$ cat config.mk
export PLATFORM = ihp-sg13g2
export DESIGN_NAME = fetch_stage_flat
export DESIGN_NICKNAME = d
export VERILOG_FILES = /design/src/rtl/fetch_stage_pkg.sv /design/src/rtl/fetch_stage_if.sv /design/src/rtl/fetch_stage.sv /design/src/flat_wrapper.sv
export SDC_FILE = /design/constraint.sdc
export NUM_CORES = 1
export LEC_CHECK = 0
export BUFFER_PORTS_ARGS = -buffer_cell sg13g2_buf_1
export CORE_ASPECT_RATIO = 1.5
export CORE_MARGIN = 30
export CORE_UTILIZATION = 40
export CTS_CLUSTER_SIZE = 4
export DETAILED_ROUTE_END_ITERATION = 7
export GPL_TIMING_DRIVEN = 0
export PLACE_DENSITY = 0.66
export SLEW_MARGIN = 20
export SYNTH_ARGS = -nofsm -noshare
export SYNTH_HDL_FRONTEND = slang
export SYNTH_SLANG_ARGS = --single-unit
$ cat constraint.sdc
create_clock -name clk -period 1.66 [get_ports clk]
set_input_delay 0 -clock clk [delete_from_list [all_inputs] [get_ports clk]]
set_output_delay 0 -clock clk [all_outputs]
set_load 0.02 [all_outputs]
$ cat src/rtl/fetch_stage_pkg.sv
// Shared types for the instruction-fetch stage: bus request/response structs,
// fetch FSM states and the fetch-to-decode pipeline-register entry.
package fetch_stage_pkg;

    typedef logic [31:0] addr_t;
    typedef logic [31:0] word_t;

    typedef struct packed {
        logic  valid;
        addr_t addr;
    } ibus_req_t;

    typedef struct packed {
        logic  addr_ok;
        logic  data_ok;
        word_t data;
    } ibus_resp_t;

    typedef enum logic [1:0] {
        IDLE,
        REQ,
        WAIT
    } fetch_state_t;

    localparam addr_t RESET_PC = 32'hbfc0_0000;

    typedef struct packed {
        logic  valid;
        addr_t pc;
        word_t instr;
    } plr_f;

endpackage

$ cat src/rtl/fetch_stage_if.sv
// Instruction bus between the fetch stage (master) and the memory side (slave).
interface fetch_stage_if
    import fetch_stage_pkg::*;
();
    ibus_req_t  ireq;
    ibus_resp_t iresp;

    modport master (output ireq, input  iresp);
    modport slave  (input  ireq, output iresp);
endinterface

$ cat src/rtl/fetch_stage.sv
// Instruction-fetch stage: owns the fetch PC, runs one split-transaction bus
// request at a time and holds the returned word for decode.
module fetch_stage
    import fetch_stage_pkg::*;
#(
    parameter addr_t RESET_PC = fetch_stage_pkg::RESET_PC
) (
    input  logic                 clk,
    input  logic                 reset,
    fetch_stage_if.master        ibus,
    input  logic                 redirect_valid,
    input  addr_t                redirect_pc,
    input  logic                 d_ready,
    output logic                 f_valid,
    output addr_t                f_pc,
    output word_t                f_instr
);

    fetch_state_t r_state;
    addr_t        r_pc;
    addr_t        r_req_pc;
    logic         r_discard;
    plr_f         r_out;

    logic  w_can_issue;
    logic  w_issue;
    addr_t w_issue_addr;
    logic  w_data_ok;
    logic  w_capture;

    assign w_can_issue  = !r_out.valid || d_ready || redirect_valid;
    assign w_issue      = (r_state == IDLE) && w_can_issue && !reset;
    assign w_issue_addr = redirect_valid ? redirect_pc : r_pc;
    assign w_data_ok    = (r_state == WAIT) && ibus.iresp.data_ok;
    // A redirect in the return cycle kills the word even when it is not stale.
    assign w_capture    = w_data_ok && !r_discard && !redirect_valid;

    always_comb begin
        ibus.ireq = '0;
        case (r_state)
            IDLE: begin
                ibus.ireq.valid = w_issue;
                ibus.ireq.addr  = w_issue_addr;
            end
            REQ: begin
                ibus.ireq.valid = !reset;
                ibus.ireq.addr  = r_req_pc;
            end
            default: begin
                ibus.ireq.valid = 1'b0;
                ibus.ireq.addr  = r_req_pc;
            end
        endcase
    end

    always_ff @(posedge clk) begin
        if (reset) begin
            r_state   <= IDLE;
            r_pc      <= RESET_PC;
            r_req_pc  <= RESET_PC;
            r_discard <= 1'b0;
            r_out     <= '0;
        end else begin
            case (r_state)
                IDLE: begin
                    if (w_issue) begin
                        r_req_pc <= w_issue_addr;
                        r_state  <= ibus.iresp.addr_ok ? WAIT : REQ;
                    end
                end
                REQ: begin
                    // The request address stays frozen; a redirect only marks it stale.
                    if (ibus.iresp.addr_ok) begin
                        r_state <= WAIT;
                    end
                    if (redirect_valid) begin
                        r_discard <= 1'b1;
                    end
                end
                WAIT: begin
                    if (ibus.iresp.data_ok) begin
                        r_state   <= IDLE;
                        r_discard <= 1'b0;
                        if (w_capture) begin
                            r_pc <= r_req_pc + 32'd4;
                        end
                    end else if (redirect_valid) begin
                        r_discard <= 1'b1;
                    end
                end
                default: r_state <= IDLE;
            endcase

            if (redirect_valid) begin
                r_pc <= redirect_pc;
            end

            if (redirect_valid) begin
                r_out.valid <= 1'b0;
            end else if (w_capture) begin
                r_out.valid <= 1'b1;
                r_out.pc    <= r_req_pc;
                r_out.instr <= ibus.iresp.data;
            end else if (d_ready) begin
                r_out.valid <= 1'b0;
            end
        end
    end

    assign f_valid = r_out.valid;
    assign f_pc    = r_out.pc;
    assign f_instr = r_out.instr;

endmodule

$ cat src/flat_wrapper.sv
// flat-port wrapper written by rule: the top's interface ports become plain ports
module fetch_stage_flat import fetch_stage_pkg::*;
#(
    parameter addr_t RESET_PC = fetch_stage_pkg::RESET_PC
)
  (clk, reset, redirect_valid, redirect_pc, d_ready, f_valid, f_pc, f_instr, ibus_ireq, ibus_iresp);
  fetch_stage_if ibus_i ();
  input  logic clk;
  input  logic reset;
  input  logic redirect_valid;
  input  addr_t redirect_pc;
  input  logic d_ready;
  output logic f_valid;
  output addr_t f_pc;
  output word_t f_instr;
  output wire logic [$bits(ibus_i.ireq)-1:0] ibus_ireq;
  input wire logic [$bits(ibus_i.iresp)-1:0] ibus_iresp;
  assign ibus_ireq = ibus_i.ireq;
  assign ibus_i.iresp = ibus_iresp;
  fetch_stage #(.RESET_PC(RESET_PC)) u_core (.clk(clk), .reset(reset), .ibus(ibus_i), .redirect_valid(redirect_valid), .redirect_pc(redirect_pc), .d_ready(d_ready), .f_valid(f_valid), .f_pc(f_pc), .f_instr(f_instr));
endmodule
# Word-level counts from Yosys, hierarchy flattened
# Cells that the tools add are included.
[classes]
add_sub_neg = 1
n_eq_ne = 5
muxes = 16
bitwise = 1
reduce_logical = 22
[op_table]
columns = ["operator", "n"]
rows = [
  ["32-bit two-way mux", 5],
  ["33-bit one-hot mux with 2 select lines", 1],
  ["32-bit by 3-bit adder with 32-bit output (second input constant)", 1],
  ["2-bit nonzero test", 5],
  ["2-bit two-way mux", 4],
  ["2-bit one-hot mux with 3 select lines", 1],
  ["3-bit AND reduction", 2],
  ["1-bit logical AND", 5],
  ["1-bit logical NOT", 4],
  ["1-bit two-way mux", 4],
  ["2-bit inequality test (second input constant)", 2],
  ["2-bit AND reduction", 2],
  ["2-bit by 1-bit equality test with 1-bit output (second input constant)", 1],
  ["2-bit equality test (second input constant)", 1],
  ["2-bit logical NOT", 1],
  ["1-bit logical OR", 2],
  ["2-bit by 1-bit inequality test with 1-bit output (second input constant)", 1],
  ["1-bit one-hot mux with 2 select lines", 1],
  ["2-bit OR reduction", 1],
  ["1-bit NOT", 1],
]
[word_totals]
register_bits = 132
in_bits = 70
output_inout_bits = 98
elab_cells = 52

# Depth between registers and ports, before layout
[depth]
word_depth = 8
mapped_depth = 9
mapped_depth_nobuf = 5

# Least setup slack after synthesis
# OpenSTA, ideal clock, no wires.
[synth_path]
path_kind = "register -> register"
from = "register u_core.r_req_pc[5]"
to = "register u_core.r_pc[29]"
t_arrival_ps = 1081
required_ps = 1541
path_slack_ps = 460
path_stages_with_launch = 9
path_buffers = 3
cell_sequence = "dfrbpq_1 > buf_8 > and4_1 > buf_8 > nand4_1 > buf_4 > nor2_2 > mux2_1 > a21o_1"
[synth_between]
elab_chain_cells = 5
[synth_rtl]
columns = ["element", "line", "text"]
rows = [
  ["from (decl)", "fetch_stage.sv:21", "addr_t r_req_pc;"],
  ["from (signal assigned)", "fetch_stage.sv:67", "r_req_pc <= w_issue_addr;"],
  ["32-bit by 3-bit adder with 32-bit output", "fetch_stage.sv:85", "r_pc <= r_req_pc + 32'd4;"],
  ["32-bit two-way mux", "fetch_stage.sv:84", "if (w_capture) begin"],
  ["32-bit two-way mux", "fetch_stage.sv:81", "if (ibus.iresp.data_ok) begin"],
  ["32-bit two-way mux", "fetch_stage.sv:64", "case (r_state)"],
  ["32-bit two-way mux", "fetch_stage.sv:94", "if (redirect_valid) begin"],
  ["to (signal assigned)", "fetch_stage.sv:85", ""],
  ["to (signal assigned)", "fetch_stage.sv:95", "r_pc <= redirect_pc;"],
  ["to (decl)", "fetch_stage.sv:20", "addr_t r_pc;"],
]
# Every way passes these cells. The select of a mux whose other input is x is not followed.
# A chain may end at the register's enable or synchronous reset.

# Worst setup path in the final report
[layout_path]
from = "register u_core.r_req_pc[2]"
to = "register u_core.r_pc[30]"
# Same word-level chain as after synthesis.

==> summary.md <==
| Metric | Value |
|---|---|
| Unrepaired setup endpoints after global routing | false |
| DIE AREA | 57700 sq um |
| Post-DP HPWL | 30700 um |
| Total CTS buffers | 49 |
| Dpl ws | -0.171 ns |
| Layout Utilization | 56.7% |
| FP Rows | 58 |
| Kind of end point of the critical path | flop |
| DR WL/cell | 29.8 um |
| Final WS setup | 0.108 ns |
| Vias per std cell | 5.66 |
| Hold Crit Endpoint | u_core.r_pc[9] |
| R2R Setup Slk | 0.11 ns |
| All-Layer GR Usage | 9.04% |
| Clock buffer depth | 3 |
| Clock sink total | 132 |
| Area Overhead vs Synth | 41.0% |
| Mapped Cells | 828 |
| Share of cells above drive strength 1 | 9.75% |
| Vias in the first global route | 7287 |
| Routed vias | 7381 |
| Metal4 wire len | 3040 um |
| CTS HTree Levels | 5 |
| Ranking of synthesized cells by area | dfrbpq_1 (50%), a21oi_1 (11%), nand2_1 (9.1%) |
| Insertion delay to the later sink of the worst-skew pair | 0.37 ns |
| Routed WL | 38800 um |
| FMAX | 644 MHz |
| CP Data Arrival Time | 1.80 ns |
| Crit-path slowest cell | and4_1 |
| Leading cell type in the layout, fill and taps excluded | buf_1 |
| Fin nets | 1371 |
| # IOs | 168 |
| Hold_sp | redirect_pc[9] |
| Total grt overflow | 0 |
| Share of the synthesized area in the top cell type | 50.3% |
| Initial DRC Count | 543 |
| Final period util | 93.5% |
| Slew HR | 86.5% |
| R2R depth | 9 |
| Drc violations | 0 |
| Outcome | complete, but fails checks |
| Design Area, Final | 18100 sq um |
| Slew at the pin with the worst max-slew slack | 0.338 ns |
| Hold depth | 4 |
| Diode count | 0 |
| Drt pass-1 iters | 5 |
| CP dominant cell by count | buf_8 |
| Crit-path max cell delay | 0.20 ns |
| Initial core utilization | 40.2% |
| Cell variety after synth | 31 |
| N_taps | 0 |
| Cell Area, Placed | 15400 sq um |
| WP data required | 1.91 ns |
| Reg2Reg Capture Point | u_core.r_pc[30] |
| Critical path fanouts, max | 8 |
| First-pass GRT wire length | 56500 um |
| Min Tclk post-route | 1.55 ns |
| CTS tree | built |
| Max-fanout violation count | 1 |
| Clock transition at path regs | 0.03 ns |
| Die Wd | 206 um |
| Routed wl Metal3 | 16100 um |
| Lkg Pwr | 0.984 uW |
| Core area | 32000 sq um |
| Hold/Removal Path Class | input port to flop |
| Worst vdd ir | 0.0208 V |
| Number of max-cap violations | 0 |
| Seq/Total Area, Yosys | 50.3% |
| Die Ht | 280 um |
| RePlAce Congestion | 0.535 |
| Layout Skew | 0.00769 ns |
| Yosys reg bits | 132 |
| Critical path, cell by cell | buf_8, buf_1, and4_1, buf_8, nand4_1, buf_4, nor2_2, mux2_1, a21o_1 |
| Syn avg cell area | 15.5 sq um |
| WS Path Type | flop to flop |
| Port Buffers | 165 |
| Area leader, netlist | dfrbpq_1 |
| Metal2 wire length | 19700 um |
| Antenna Nets Post-Route | 0 |
| Pins Over Slew Limit | 0 |
| Ys Warns | 1 |
| Final Hold Slack | 0.0329 ns |
| Failing checks | fanout limit |
| Area of the mapped netlist | 12900 sq um |
| Reg-to-Reg Start | u_core.r_req_pc[2] |
| Root buf cell | buf_8 |
| Pwr Density | 528 nW/um^2 |
| Largest net degree at the start of global routing | 17 |
| Hold Vio Cnt, Final | 0 |
| Initial antenna violation count | 0 |
| CP startpoint kind | flop |
| Most frequent cells in the layout | buf_1 (248), nand2_1 (161), a21oi_1 (153) |
| Setup Viol. Count Final | 0 |
## report_power, final
group | internal [uW] | switching (uW) | total, uW
Sequential | 4450 | 40.6 | 4490
Clock | 2860 | 1200 | 4060
Combinational | 415 | 609 | 1020
Total | 7720 | 1850 | 9580
## worst max path at each step
stage,startpoint,endpoint,depth (start not counted)
final,u_core.r_req_pc[2],u_core.r_pc[30],9
after floorplan,u_core.r_req_pc[5],u_core.r_pc[29],8
after detailed placement,u_core.r_state[1],u_core.f_pc[0],9
after global placement,u_core.r_state[1],u_core.f_pc[1],7
after CTS,u_core.r_state[1],ibus_ireq[10],9
after global routing,u_core.r_state[0],u_core.r_pc[11],9
## cell usage after synthesis
cell        n
nor2b_1    21
xnor2_1    12
inv_1       8
nand2_1   161
nor3_1     15
or2_1       9
o21ai_1    18
xor2_1      9
nor4_2      1
nor3_2      1
and4_1      6
a21o_1      6
and3_1      2
or4_1       3
buf_8      10
nor2_2      1
buf_2      33
dfrbpq_1  132
nor4_1      5
tiehi       1
buf_4       8
nand2b_1    8
a221oi_1    6
nand4_1     9
and2_1     10
a21oi_1   157
nor2_1     84
mux2_1     16
nand3_1    18
a22oi_1    16
buf_1      42
## timing repair
| item | 4_1_cts | 5_1_grt |
|---|---|---|
| hold buffers | 65 | 1 |
| resized for setup | 9 | 18 |
| cloned | 0 | 0 |
| endpoints found under the hold margin | 95 | 1 |
| setup endpoints to repair | 55 | 91 |
| setup buffers | 1 | 2 |
| pin swaps | 1 | 1 |
## critical path, delay by kind of cell, from the launching register on
kind | cells | cell delay (ns)
flops | 1 | 0.19
simple gates | 3 | 0.45
mux | 1 | 0.19
compound gates | 1 | 0.12
buf+inv | 4 | 0.48
## area by class of cell
type / instances / area (sq um)
sequential: 132 / 6470
buffer: 93 / 965
clock inverter: 4 / 21.8
tie: 132 / 958
multi-input combinational: 594 / 5420
fill: 1768 / 13800
inverter: 8 / 43.5
timing repair buffer: 291 / 2760
clock buffer: 49 / 1500
## layer usage
| metal | track usage, % | share of wire [%] |
|---|---|---|
| Metal5 | 0 | 0.064 |
| Metal4 | 0.750 | 7.8 |
| Metal3 | 13.2 | 41 |
| Metal2 | 23.3 | 51 |
## cells by family (layout without fill, tap and decap cells)
family                    Yosys count  after routing  synth area share [%]
AOI/OAI and AO/OA                 203            203                  15.0
xor gates and xnor gates           21             21                  2.37
buffers and inverters             101            445                  7.77
DFF                               132            132                  50.3
muxes                              16             16                  2.26
other                               1            132                0.0564
and+or+nand+nor                   354            354                  22.3
## flip-flops by register name (all words and copies together) (netlist names)
register	flops
u_core.f_pc	32
u_core.r_req_pc	32
u_core.f_instr	32
u_core.r_discard	1
u_core.r_state	2
u_core.r_pc	32
u_core.f_valid	1
## metrics by stage
stage                     TNS [ns]  std cells  total power [uW]
final                            0       1303              9580
after global placement           0       1124              5360
after floorplan                  0        959              5070
after detailed placement     -2.90       1181              5420
after global routing             0       1303              9860
after CTS                        0       1300              9580
No activity file was read; power rests on OpenSTA's default activity.
